### config.mk
export PLATFORM = asap7
export DESIGN_NAME = dds_core
export DESIGN_NICKNAME = d
export VERILOG_FILES = /design/src/rtl/dds_core.sv
export SDC_FILE = /design/constraint.sdc
export NUM_CORES = 2
export LEC_CHECK = 0
export ABC_AREA = 1
export BUFFER_PORTS_ARGS = -buffer_cell BUFx2_ASAP7_75t_R
export CAP_MARGIN = 30
export CELL_PAD_IN_SITES_DETAIL_PLACEMENT = 0
export CELL_PAD_IN_SITES_GLOBAL_PLACEMENT = 1
export CORE_MARGIN = 1
export CORE_UTILIZATION = 35
export CORNER = TC
export DETAILED_ROUTE_END_ITERATION = 7
export PLACE_DENSITY_LB_ADDON = 0.05
export SLEW_MARGIN = 20
export SYNTH_ARGS = -nofsm -noshare
export SYNTH_HDL_FRONTEND = slang
export SYNTH_SLANG_ARGS = --single-unit
### constraint.sdc
# times in ps, capacitances in fF
create_clock -name pll_clk -period 345 [get_ports pll_clk]
set_input_delay 69 -clock pll_clk [delete_from_list [all_inputs] [get_ports pll_clk]]
set_output_delay 69 -clock pll_clk [all_outputs]
set_load 2 [all_outputs]
### src/rtl/dds_core.sv
// dds_core: byte-command driven direct digital synthesis engine.
//
// A parser FSM decodes bytes from the UART into three actions: load the
// waveform table, set the frequency tuning word, and start/stop/clear playback.
// A phase accumulator addresses the table. The sample goes through a
// registered RAM read and then an output register to the DAC pins.
//
// Ports:
//   pll_clk    system clock
//   rst_n      synchronous active-low reset
//   rx_dv      one-cycle strobe qualifying rx_byte (clock enable, not a clock)
//   rx_byte    received command/data byte
//   dds_out    registered DAC word
//   running    playback enabled
//   loading    table load in progress
//   load_addr  next table write address
//   cmd_err    one-cycle pulse on unknown opcode or mid-command timeout
module dds_core #(
  parameter int DATA_SZ = 6,
  parameter int ADDR_SZ = 8,
  parameter int PHASE_W = 32,
  parameter int TIMEOUT = 75000
) (
  input  logic               pll_clk,
  input  logic               rst_n,
  input  logic               rx_dv,
  input  logic [7:0]         rx_byte,
  output logic [DATA_SZ-1:0] dds_out,
  output logic               running,
  output logic               loading,
  output logic [ADDR_SZ-1:0] load_addr,
  output logic               cmd_err
);

  localparam int NBYTES = PHASE_W / 8;
  localparam int TO_W   = $clog2(TIMEOUT + 1);
  localparam logic [TO_W-1:0] TO_LAST   = TO_W'(TIMEOUT - 1);
  localparam logic [7:0]      FREQ_LAST = 8'(NBYTES - 1);

  typedef enum logic [1:0] {S_IDLE, S_LOAD, S_FREQ} state_t;

  state_t              state, state_nxt;
  logic                err_nxt;
  logic                timeout_hit;
  logic [TO_W-1:0]     to_cnt;
  logic [7:0]          byte_cnt;
  logic [PHASE_W-1:0]  shadow;
  logic [PHASE_W-1:0]  shift_word;
  logic [PHASE_W-1:0]  ftw;
  logic [PHASE_W-1:0]  acc_p0;
  logic [ADDR_SZ-1:0]  rd_addr_p0;
  logic                vld_p0;
  logic [DATA_SZ-1:0]  rd_data_p1;
  logic                vld_p1;

  logic op_load, op_freq, op_run, op_stop, op_clr;
  logic ram_we, freq_shift, freq_commit;

  logic [DATA_SZ-1:0] ram [2**ADDR_SZ];

  // The byte wins a tie with expiry: a strobe on the expiry cycle keeps the command alive.
  assign timeout_hit = (state != S_IDLE) && !rx_dv && (to_cnt == TO_LAST);
  assign shift_word  = PHASE_W'({shadow, rx_byte});

  // State register
  always_ff @(posedge pll_clk) begin
    if (!rst_n) state <= S_IDLE;
    else        state <= state_nxt;
  end

  // Next-state logic
  always_comb begin
    state_nxt = state;
    err_nxt   = 1'b0;
    case (state)
      S_IDLE: begin
        if (rx_dv) begin
          case (rx_byte)
            8'h01:               state_nxt = S_LOAD;
            8'h02:               state_nxt = S_FREQ;
            8'h03, 8'h04, 8'h05: state_nxt = S_IDLE;
            default:             err_nxt   = 1'b1;
          endcase
        end
      end
      S_LOAD: begin
        if (timeout_hit) begin
          state_nxt = S_IDLE;
          err_nxt   = 1'b1;
        end else if (rx_dv && (load_addr == '1)) begin
          state_nxt = S_IDLE;
        end
      end
      S_FREQ: begin
        if (timeout_hit) begin
          state_nxt = S_IDLE;
          err_nxt   = 1'b1;
        end else if (rx_dv && (byte_cnt == FREQ_LAST)) begin
          state_nxt = S_IDLE;
        end
      end
      default: state_nxt = S_IDLE;
    endcase
  end

  // Output / strobe decode
  always_comb begin
    loading     = (state == S_LOAD);
    op_load     = (state == S_IDLE) && rx_dv && (rx_byte == 8'h01);
    op_freq     = (state == S_IDLE) && rx_dv && (rx_byte == 8'h02);
    op_run      = (state == S_IDLE) && rx_dv && (rx_byte == 8'h03);
    op_stop     = (state == S_IDLE) && rx_dv && (rx_byte == 8'h04);
    op_clr      = (state == S_IDLE) && rx_dv && (rx_byte == 8'h05);
    ram_we      = (state == S_LOAD) && rx_dv;
    freq_shift  = (state == S_FREQ) && rx_dv;
    freq_commit = freq_shift && (byte_cnt == FREQ_LAST);
  end

  // Parser datapath and control registers
  always_ff @(posedge pll_clk) begin
    if (!rst_n) begin
      cmd_err   <= 1'b0;
      running   <= 1'b0;
      load_addr <= '0;
      byte_cnt  <= '0;
      to_cnt    <= '0;
      shadow    <= '0;
      ftw       <= '0;
    end else begin
      cmd_err <= err_nxt;

      if (op_run)       running <= 1'b1;
      else if (op_stop) running <= 1'b0;

      // load_addr wraps naturally after the last table entry.
      if (op_load)     load_addr <= '0;
      else if (ram_we) load_addr <= load_addr + 1'b1;

      if (op_freq)         byte_cnt <= '0;
      else if (freq_shift) byte_cnt <= byte_cnt + 8'd1;

      if (state == S_IDLE || rx_dv || timeout_hit) to_cnt <= '0;
      else                                         to_cnt <= to_cnt + 1'b1;

      // An abandoned partial word is dropped so it can never leak into ftw.
      if (op_freq || timeout_hit) shadow <= '0;
      else if (freq_shift)        shadow <= shift_word;

      if (freq_commit) ftw <= shift_word;
    end
  end

  // Table write port (contents survive reset)
  always_ff @(posedge pll_clk) begin
    if (ram_we) ram[load_addr] <= rx_byte[7 -: DATA_SZ];
  end

  // Stage p0: phase accumulator
  assign rd_addr_p0 = acc_p0[PHASE_W-1 -: ADDR_SZ];
  assign vld_p0     = running;

  always_ff @(posedge pll_clk) begin
    if (!rst_n)       acc_p0 <= '0;
    else if (op_clr)  acc_p0 <= '0;
    else if (running) acc_p0 <= acc_p0 + ftw;
  end

  // Stage p1: registered table read (read-first against the write port)
  always_ff @(posedge pll_clk) begin
    if (vld_p0) rd_data_p1 <= ram[rd_addr_p0];
  end

  always_ff @(posedge pll_clk) begin
    if (!rst_n) vld_p1 <= 1'b0;
    else        vld_p1 <= vld_p0;
  end

  // Stage p2: DAC output register, frozen once the pipeline drains
  always_ff @(posedge pll_clk) begin
    if (!rst_n)      dds_out <= '0;
    else if (vld_p1) dds_out <= rd_data_p1;
  end

endmodule

### asap7_excerpts/config.mk
# Some lines of asap7/config.mk
# A value set with ?= is a default, which the design's own settings replace.
export DONT_USE_CELLS          = *x1p*_ASAP7* *xp*_ASAP7*
export DONT_USE_CELLS          += SDF* ICG*
export IO_PLACER_H             ?= M4
export IO_PLACER_V             ?= M5
export MIN_ROUTING_LAYER       ?= M2
export MIN_CLK_ROUTING_LAYER   ?= M4
export MAX_ROUTING_LAYER       ?= M7
### asap7_excerpts/tech.lef
# Some lines of asap7/lef/asap7_tech_1x_201209.lef
LAYER M1
  TYPE ROUTING ;
  DIRECTION VERTICAL ;
  PITCH 0.036 ;
  WIDTH 0.018 ;
END M1
LAYER M2
  TYPE ROUTING ;
  DIRECTION HORIZONTAL ;
  WIDTH 0.018 ;
  PITCH 0.045 0.036 ;
END M2
LAYER M3
  TYPE ROUTING ;
  DIRECTION VERTICAL ;
  PITCH 0.036 ;
  WIDTH 0.018 ;
END M3
LAYER M4
  TYPE ROUTING ;
  DIRECTION HORIZONTAL ;
  PITCH 0.048 ;
  WIDTH 0.024 ;
END M4
LAYER M5
  TYPE ROUTING ;
  DIRECTION VERTICAL ;
  PITCH 0.048 ;
  WIDTH 0.024 ;
END M5
LAYER M6
  TYPE ROUTING ;
  DIRECTION HORIZONTAL ;
  PITCH 0.064 ;
  WIDTH 0.032 ;
END M6
LAYER M7
  TYPE ROUTING ;
  DIRECTION VERTICAL ;
  PITCH 0.064 ;
  WIDTH 0.032 ;
  TYPE ROUTING ;
  DIRECTION VERTICAL ;
END M7
# Some lines of asap7/lef/asap7sc7p5t_28_R_1x_220121a.lef
SITE asap7sc7p5t
  CLASS CORE ;
  SIZE 0.054 BY 0.270 ;
END asap7sc7p5t
### asap7_excerpts/setRC.tcl
# Some lines of asap7/setRC.tcl
# kohm/um and fF/um, for estimates until the routed wires are extracted.
set_layer_rc -layer M2 -resistance 4.62311E-02 -capacitance 1.84542E-01
set_layer_rc -layer M3 -resistance 3.63251E-02 -capacitance 1.53955E-01
set_layer_rc -layer M4 -resistance 2.03083E-02 -capacitance 1.89434E-01
set_layer_rc -layer M5 -resistance 1.93005E-02 -capacitance 1.71593E-01
set_layer_rc -layer M6 -resistance 1.18619E-02 -capacitance 1.76146E-01
set_layer_rc -layer M7 -resistance 1.25311E-02 -capacitance 1.47030E-01
set_wire_rc -signal -resistance 3.23151E-02 -capacitance 1.73323E-01
set_wire_rc -clock -resistance 5.13971E-02 -capacitance 1.44549E-01
### asap7_excerpts/cells.lib
/* Parts of the Liberty data used for synthesis and timing (excerpt, values as in the source). It
   holds, for a selection of cell families, the type with the most total area after synthesis. Some
   cells of the worst setup path after layout are included. Delay tables are given for some arcs of
   that path. Further tables are examples, with their first few index points only. Units and nominal
   conditions, the same in each file, are given once. Other cells, attributes and tables are
   omitted. */
/* asap7/lib/NLDM/asap7sc7p5t_AO_RVT_TT_nldm_211120.lib.gz */
library (asap7sc7p5t_AO_RVT_TT_nldm_211120) {
  delay_model : table_lookup;
  capacitive_load_unit (1,ff);
  leakage_power_unit : "1pW";
  time_unit : "1ps";
  voltage_unit : "1V";
  input_threshold_pct_fall : 50;
  input_threshold_pct_rise : 50;
  nom_temperature : 25;
  nom_voltage : 0.7;
  output_threshold_pct_fall : 50;
  output_threshold_pct_rise : 50;
  slew_lower_threshold_pct_fall : 10;
  slew_lower_threshold_pct_rise : 10;
  slew_upper_threshold_pct_fall : 90;
  slew_upper_threshold_pct_rise : 90;
  operating_conditions (PVT_0P7V_25C) {
    process : 1;
    temperature : 25;
    voltage : 0.7;
  }
  cell (AO21x1_ASAP7_75t_R) {
    area : 0.08748;
    leakage_power () {
      value : 121.333;
    }
    pin (Y) {
      direction : output;
      function : "(A1 * A2) + (B)";
    }
    pin (A1) {
      direction : input;
      capacitance : 0.556025;
    }
    pin (A2) {
      direction : input;
      capacitance : 0.57002;
    }
    pin (B) {
      direction : input;
      capacitance : 0.570737;
    }
  }
}
/* asap7/lib/NLDM/asap7sc7p5t_OA_RVT_TT_nldm_211120.lib.gz */
library (asap7sc7p5t_OA_RVT_TT_nldm_211120) {
  cell (OA21x2_ASAP7_75t_R) {
    area : 0.10206;
    leakage_power () {
      value : 177.822;
    }
    pin (Y) {
      direction : output;
      function : "(A1 * B) + (A2 * B)";
    }
    pin (A1) {
      direction : input;
      capacitance : 0.554684;
    }
    pin (A2) {
      direction : input;
      capacitance : 0.584891;
    }
    pin (B) {
      direction : input;
      capacitance : 0.572654;
    }
  }
}
/* asap7/lib/NLDM/asap7sc7p5t_SEQ_RVT_TT_nldm_220123.lib */
library (asap7sc7p5t_SEQ_RVT_TT_nldm_220123) {
  lu_table_template (delay_template_7x7) {
    variable_1 : input_net_transition;
    variable_2 : total_output_net_capacitance;
  }
  power_lut_template (passive_power_template_7x1) {
    variable_1 : input_transition_time;
  }
  cell (DFFHQNx1_ASAP7_75t_R) {
    area : 0.2916;
    leakage_power () {
      value : 229.737;
    }
    pin (QN) {
      direction : output;
      function : "IQN";
    }
    pin (CLK) {
      direction : input;
      capacitance : 0.474736;
      internal_power () {
        when : "(!D * !QN)";
        fall_power (passive_power_template_7x1) {
          index_1 ("5, 10, 20");
          values ( \
            "0.573837, 0.570405, 0.564506" \
          );
        }
      }
    }
    pin (D) {
      direction : input;
      capacitance : 0.558822;
    }
    ff (IQN,IQNN) {
      clocked_on : "CLK";
      next_state : "!D";
    }
  }
  cell (DFFHQNx3_ASAP7_75t_R) {
    area : 0.32076;
    pin (QN) {
      direction : output;
      function : "IQN";
      timing () {
        related_pin : "CLK";
        timing_sense : non_unate;
        timing_type : rising_edge;
        cell_fall (delay_template_7x7) {
          index_1 ("5, 10, 20, 40, 80, 160, 320");
          index_2 ("1.44, 2.88, 5.76, 11.52, 23.04, 46.08, 92.16");
          values ( \
            "65.6319, 70.5697, 78.444, 90.3344, 107.964, 136.985, 189.177", \
            "67.3921, 72.3184, 80.1993, 92.085, 109.699, 138.738, 190.93", \
            "70.7172, 75.6469, 83.527, 95.4134, 113.024, 142.064, 194.257", \
            "76.4094, 81.3386, 89.2178, 101.099, 118.714, 147.756, 199.949", \
            "84.2538, 89.1599, 97.0258, 108.901, 126.564, 155.562, 207.782", \
            "94.5852, 99.5327, 107.415, 119.269, 136.922, 165.946, 218.141", \
            "108.38, 113.31, 121.181, 133.074, 150.678, 179.752, 231.911" \
          );
        }
      }
    }
    pin (CLK) {
      direction : input;
      capacitance : 0.475262;
    }
    pin (D) {
      direction : input;
      capacitance : 0.55868;
    }
    ff (IQN,IQNN) {
      clocked_on : "CLK";
      next_state : "!D";
    }
  }
}
/* asap7/lib/NLDM/asap7sc7p5t_SIMPLE_RVT_TT_nldm_211120.lib.gz */
library (asap7sc7p5t_SIMPLE_RVT_TT_nldm_211120) {
  lu_table_template (delay_template_7x7_x1) {
    variable_1 : input_net_transition;
    variable_2 : total_output_net_capacitance;
  }
  cell (NAND2x1_ASAP7_75t_R) {
    area : 0.08748;
    leakage_power () {
      value : 91.2355;
    }
    pin (Y) {
      direction : output;
      function : "(!A) + (!B)";
      timing () {
        related_pin : "B";
        timing_sense : negative_unate;
        timing_type : combinational;
        cell_rise (delay_template_7x7_x1) {
          index_1 ("5, 10, 20, 40, 80, 160, 320");
          index_2 ("0.72, 1.44, 2.88, 5.76, 11.52, 23.04, 46.08");
          values ( \
            "8.419, 11.4826, 17.3441, 28.825, 51.5979, 97.0323, 187.847", \
            "10.162, 13.1686, 19.0423, 30.5922, 53.3917, 98.8044, 189.635", \
            "13.3084, 16.7799, 22.6515, 34.1504, 57.0868, 102.469, 193.251", \
            "17.7759, 22.5123, 29.8862, 41.8162, 64.6018, 110.272, 200.694", \
            "24.1527, 30.6965, 40.686, 55.8825, 79.3889, 124.63, 215.237", \
            "33.4962, 42.2914, 56.0224, 77.1194, 108.249, 155.287, 246.146", \
            "47.5216, 58.9688, 78.0247, 106.629, 149.89, 212.137, 307.112" \
          );
        }
      }
    }
    pin (A) {
      direction : input;
      capacitance : 0.990183;
    }
    pin (B) {
      direction : input;
      capacitance : 0.990331;
    }
  }
}
# After elaboration in Yosys (flattened, before gate mapping)
# Memory sizes are Yosys's and may differ from the RTL's. A register that Yosys moved wholly into a read port is not among the register bits.
# Index checks and enable logic that the tools add are counted.
[op_classes]
n_addsub = 4
n_eq_ne = 14
mux = 15
bitwise = 1
n_reduce_logical = 29
[op_table]
columns = ["operator", "n"]
rows = [
  ["$add 32x32->32", 1],
  ["$eq 8x2->1 const B", 3],
  ["$add 17x1->17 const B", 1],
  ["$eq 17x17->1 const B", 1],
  ["$add 8x1->8 const B", 2],
  ["$eq 8x3->1 const B", 2],
  ["$logic_and 1x1->1", 13],
  ["$pmux 2 s3", 2],
  ["$reduce_or 2->1", 6],
  ["$mux 2", 5],
  ["$eq 8x1->1 const B", 1],
  ["$eq 8x8->1 const B", 1],
  ["$mux 1", 7],
  ["$reduce_or 5->1", 1],
  ["$ne 4x1->1 const B", 1],
  ["$reduce_and 4->1", 1],
  ["$reduce_bool 2->1", 2],
  ["$logic_or 1x1->1", 3],
  ["$ne 3x1->1 const B", 1],
  ["$ne 3x3->1 const B", 1],
  ["$reduce_or 3->1", 1],
  ["$eq 2x1->1 const B", 1],
  ["$eq 2x2->1 const B", 1],
  ["$logic_not 2->1", 1],
  ["other kinds (4)", 4],
]
[totals]
regBits = 132
mem_bits_rw = 1536
input_bits = 11
out_inout_bits = 17
wordCells = 75
n_memories = 1
[memory_table]
columns = ["memory", "depth", "word_bits", "rd", "rd_clocked_by_memory_dff", "write_ports", "line_no", "source"]
rows = [
  ["ram", 256, 6, 1, 1, 1, "59", "logic [DATA_SZ-1:0] ram [2**ADDR_SZ];"],
]

# Longest topological paths before layout
[depth]
ltp_word = 5
mapped_depth = 15
mapped_depth_nobuf = 12

# Worst setup path after synthesis
# No wires, ideal clock.
[synth_timing]
path_type = "input to register"
from = "input port rx_dv"
to = "memory ram[193][0]"
t_arrival_ps = 303.6
t_required_ps = 327.0
setup_slack_ps = 23.5
cell_stages = 10
path_buffers = 4
path_cell_list = "BUFx4f > AND3x4 > AND3x4 > AND3x1 > BUFx6f > BUFx6f > NAND2x1 > BUFx6f > NAND2x1 > OA21x2"
[synth_via]
elab_chain_len = 3
[synth_lines]
columns = ["element", "line_no", "source"]
rows = [
  ["from (decl)", "26", "input logic rx_dv,"],
  ["$logic_and 1x1->1", "114", "ram_we = (state == S_LOAD) && rx_dv;"],
  ["$mux 1", "155", "if (ram_we) ram[load_addr] <= rx_byte[7 -: DATA_SZ];"],
  ["$mux 1 (not written as such)", "155", ""],
  ["to (decl)", "59", ""],
]
# No other way between the ends.

# Use of the excerpt's cells after synthesis
[synth_cells_by_type]
columns = ["cell_type", "n", "area_um2"]
rows = [
  ["DFFHQNx1", 1674, 488.138],
  ["AO21x1", 1408, 123.172],
  ["NAND2x1", 1361, 119.060],
  ["OA21x2", 1159, 118.288],
  ["other types (42)", 4432, 404.405],
  ["all cells", 10034, 1253.064],
]

# Slew, load and delay along the final worst setup path
# With extracted wires. A load is pins plus wire; the timer also models wire resistance, so a delay can differ from the table's value at that load.
[layout_path_start]
path_type = "register to register"
launch_clock_arrival_ps = 122.1
[layout_path_arcs]
columns = ["cell_type", "pins", "edges", "input_wire_delay_ps", "in_slew_ps", "output_load_fF", "cell_delay_ps", "out_arrival_ps"]
rows = [
  ["DFFHQNx3", "CLK -> QN", "rise -> fall", 0.0, 15.1, 11.07, 91.4, 213.4],
  ["BUFx12f", "A -> Y", "fall -> fall", 3.1, 56.6, 23.75, 30.9, 247.5],
  ["BUFx12f", "A -> Y", "fall -> fall", 30.4, 96.8, 3.30, 36.9, 314.8],
  ["BUFx6f", "A -> Y", "fall -> fall", 0.4, 10.5, 7.75, 20.7, 335.9],
  ["AOI21x1", "B -> Y", "fall -> rise", 0.6, 14.9, 1.29, 15.6, 352.0],
  ["OAI21x1", "B -> Y", "rise -> fall", 0.1, 19.1, 1.27, 14.1, 366.2],
  ["AOI21x1", "A1 -> Y", "fall -> rise", 0.1, 15.4, 1.77, 16.6, 383.0],
  ["OAI21x1", "B -> Y", "rise -> fall", 0.2, 29.7, 4.76, 26.9, 410.1],
  ["NAND2x1", "B -> Y", "fall -> rise", 2.6, 40.1, 3.63, 32.4, 445.0],
  ["NAND2x1", "A -> Y", "rise -> fall", 1.8, 43.8, 3.58, 23.8, 470.6],
  ["NAND2x1", "A -> Y", "fall -> rise", 1.4, 34.0, 2.79, 29.2, 501.2],
  ["AOI21x1", "A2 -> Y", "rise -> fall", 0.8, 35.3, 1.01, 14.3, 516.3],
  ["AOI21x1", "A2 -> Y", "fall -> rise", 0.1, 34.3, 0.63, 16.2, 532.6],
]
[layout_capture]
t_arrival_ps = 532.6
t_required_ps = 451.3
setup_slack_ps = -81.3

==> impl_metrics.toml <==
[sta]
maxSlewViolCount = 0
fmax_mhz = 2346
rsz0062_at_grt = "yes"
slew_headroom = 0.2248
min_period_ps = 426.3
finalClockSkew_ps = 12.37
setup_viol = 13
period_share = 1.236
final_hold_viol_count = 0
tightest_slew_ps = 248.1
setup_slack_ps = -81.34
holdWs_ps = 29.41

[route]
first_pass_iters = 5
drtIter0Drc = 1253
routedWlPerCell_um = 3.459
ant_nets = 0
vias_per_cell = 7.998
vias = 88360
routed_wl_mm = 38.22
drc = 0

[final_layout]
area_delta_synth_final_pct = 9.805
final_cell_count_no_fill = 11050
final_common_cell = "DFFHQNx1"
final_cell_mix = "DFFHQNx1 (1667), AO21x1 (1408), NAND2x1 (1356)"
ff_latch_area_um2 = 488.3
final_nets = 10320
n_fill_cell = 17530
final_layout_size_suffix_gt1_frac = 0.2737
postLayoutCellArea_um2 = 1376
multi_input_comb_area_um2 = 652.0
antenna_cells = 0

[clocking]
insertion_delay_ps = 126
h-tree-depth = 3
path_clk_slew_ps = 16
clockBufferDepth = 4
cts_root_buf = "BUFx16f"
cts_tree = "done"
numCtsBuffers = 105
cts_sinks = 1674

[synthesis]
yosys_warnings = 1
synth_cells = 10030
synthArstFlopShare = 0
synth_cell_types = 46
synth_top_area_share = 0.3896
yosys_most_used_dff = "DFFHQNx1"
synthTopCellsByArea = "DFFHQNx1 (39%), AO21x1 (9.8%), NAND2x1 (9.5%)"
synth_seq_cells = 1674
ys_seq_area_frac = 0.3896
avgSynthCellArea_um2 = 0.1249
netlist_area_um2 = 1253
synthesis.nets = 10050
synth_area_leader_cell = "DFFHQNx1"

[global_route]
grt.overflow.total = 0
grt_pass1_wl_mm = 52.51
grt_max_degree = 80
grt_pass1_vias = 74550
gr-usage-all-layers = 0.1156

[run]
timing.max_cap.violations = 0

[floorplanning]
core_area_um2 = 3567
die_w_um = 61.83
dieArea_um2 = 3823
io_pins = 28
initial_core_util = 0.3513
rows = 221
die_h_um = 61.83

[pwr]
powerDensity_nw_per_um2 = 8897
p_leak_nw = 1622
peakVddDrop_v = 0.006093

[placed_design]
placed_area_um2 = 1298
dp_hpwl_mm = 25.86
dp_slack_ps = -98.30
gp_congestion = 0.5769
io_buffers = 27
dp.cells = 10750

[setup_path]
ff2ff_setup_slack_ps = -81
cp.arrival_ps = 533
end_kind = "flip-flop"
crit_start = "acc_p0[26]"
crit_fanout = 6
cp.required_ps = 451
endpoint = "rd_data_p1[4]"
r2r-start = "acc_p0[26]"
crit_type = "flip-flop to flip-flop"
r2r_cells = 12
cp-start-kind = "flip-flop"
timing.rr.end = "rd_data_p1[4]"

[status]
status = "complete, but fails checks"
violations = "setup timing"

[worst_hold_path]
hold_path_class = "input port to flip-flop"
hold_depth = 4
registers in the layout, indices dropped and copies added (netlist names), 8 cells and up:
name	flops
shadow	24
ftw	32
byte_cnt	8
to_cnt	17
load_addr	8
ram	1536
acc_p0	32
worst min-delay path by stage:
stage                      from           to  slack, ps
floorplan           byte_cnt[1]  byte_cnt[1]         57
global placement    byte_cnt[1]  byte_cnt[1]         59
detailed placement  byte_cnt[1]  byte_cnt[1]         60
CTS                  rx_byte[2]  ram[110][0]          2
global route         rx_byte[3]   ram[73][1]         20
finish               rx_byte[4]  ram[100][2]         29
area by class of cell:
cell class / count / area share
Inverter: 798 / 0.02645
Timing Repair inverter: 2 / 0.0003179
Multi-Input combinational cell: 6715 / 0.4739
Sequential cell: 1674 / 0.3549
Clock inverter: 21 / 0.001759
Tap cell: 665 / 0.01409
Timing Repair Buffer: 1007 / 0.08849
Clock buffer: 166 / 0.04010
cell usage after synthesis, drive strengths merged (2+ instances only):
cell type,count
AND3,113
AO21,1446
AOI21,557
AND4,7
NAND2,1468
AND2,160
INV,798
OA211,39
XOR2,39
DFFHQN,1674
AOI211,13
OA21,1159
AND5,2
OAI22,4
OA22,15
AOI22,2
OAI21,465
OR3,15
XNOR2,14
OR2,8
NAND3,2
NOR2,1174
BUF,852
NOR3,3
routing by layer:
layer,vias up,track usage,routed length [µm]
M5,0,0.01169,490
M2,51750,0.3024,17470
M4,259,0.01447,2072
M3,3347,0.2322,18190
M6,0,0,0
M1,33000,-,-
M7,-,0,0
what timing repair did:
action,in CTS,in global routing
pin swaps,64,41
setup buffers,56,12
cloned,8,8
endpoints found under the setup margin,232,181
hold buffers,25,0
endpoints found under the hold margin,51,0
gates resized for setup,103,65
worst max-delay path, cell delays in order (launching register included):
cell and delay (ps):
DFFHQNx3 91, BUFx12f 31, BUFx12f 37, BUFx6f 21, AOI21x1 16, OAI21x1 14
AOI21x1 17, OAI21x1 27, NAND2x1 32, NAND2x1 24, NAND2x1 29, AOI21x1 14
AOI21x1 16
logic make-up after synthesis:
| kind of cell | share of synthesized area |
|---|---|
| buf+inv | 0.09199 |
| flops | 0.3896 |
| xor+xnor | 0.006807 |
| simple gates | 0.2123 |
| fa+ha+maj | 0.0002676 |
| compound gates | 0.2991 |
power by group:
group / total, mW / internal [mW] / switching [mW]
clock network: 5.82 / 3.56 / 2.26
logic: 0.611 / 0.210 / 0.400
registers: 5.81 / 5.80 / 0.0143
through the flow:
step,TNS [ps],power (mW),utilization
final,-888.0,12.24,0.3857
after global routing,-1039,12.50,0.3857
after CTS,-827.4,12.32,0.3839
after detailed placement,-17467,6.587,0.3638
after global placement,-16994,6.588,0.3638
after floorplan,0,6.400,-
No activity file was read; power rests on OpenSTA's default activity.
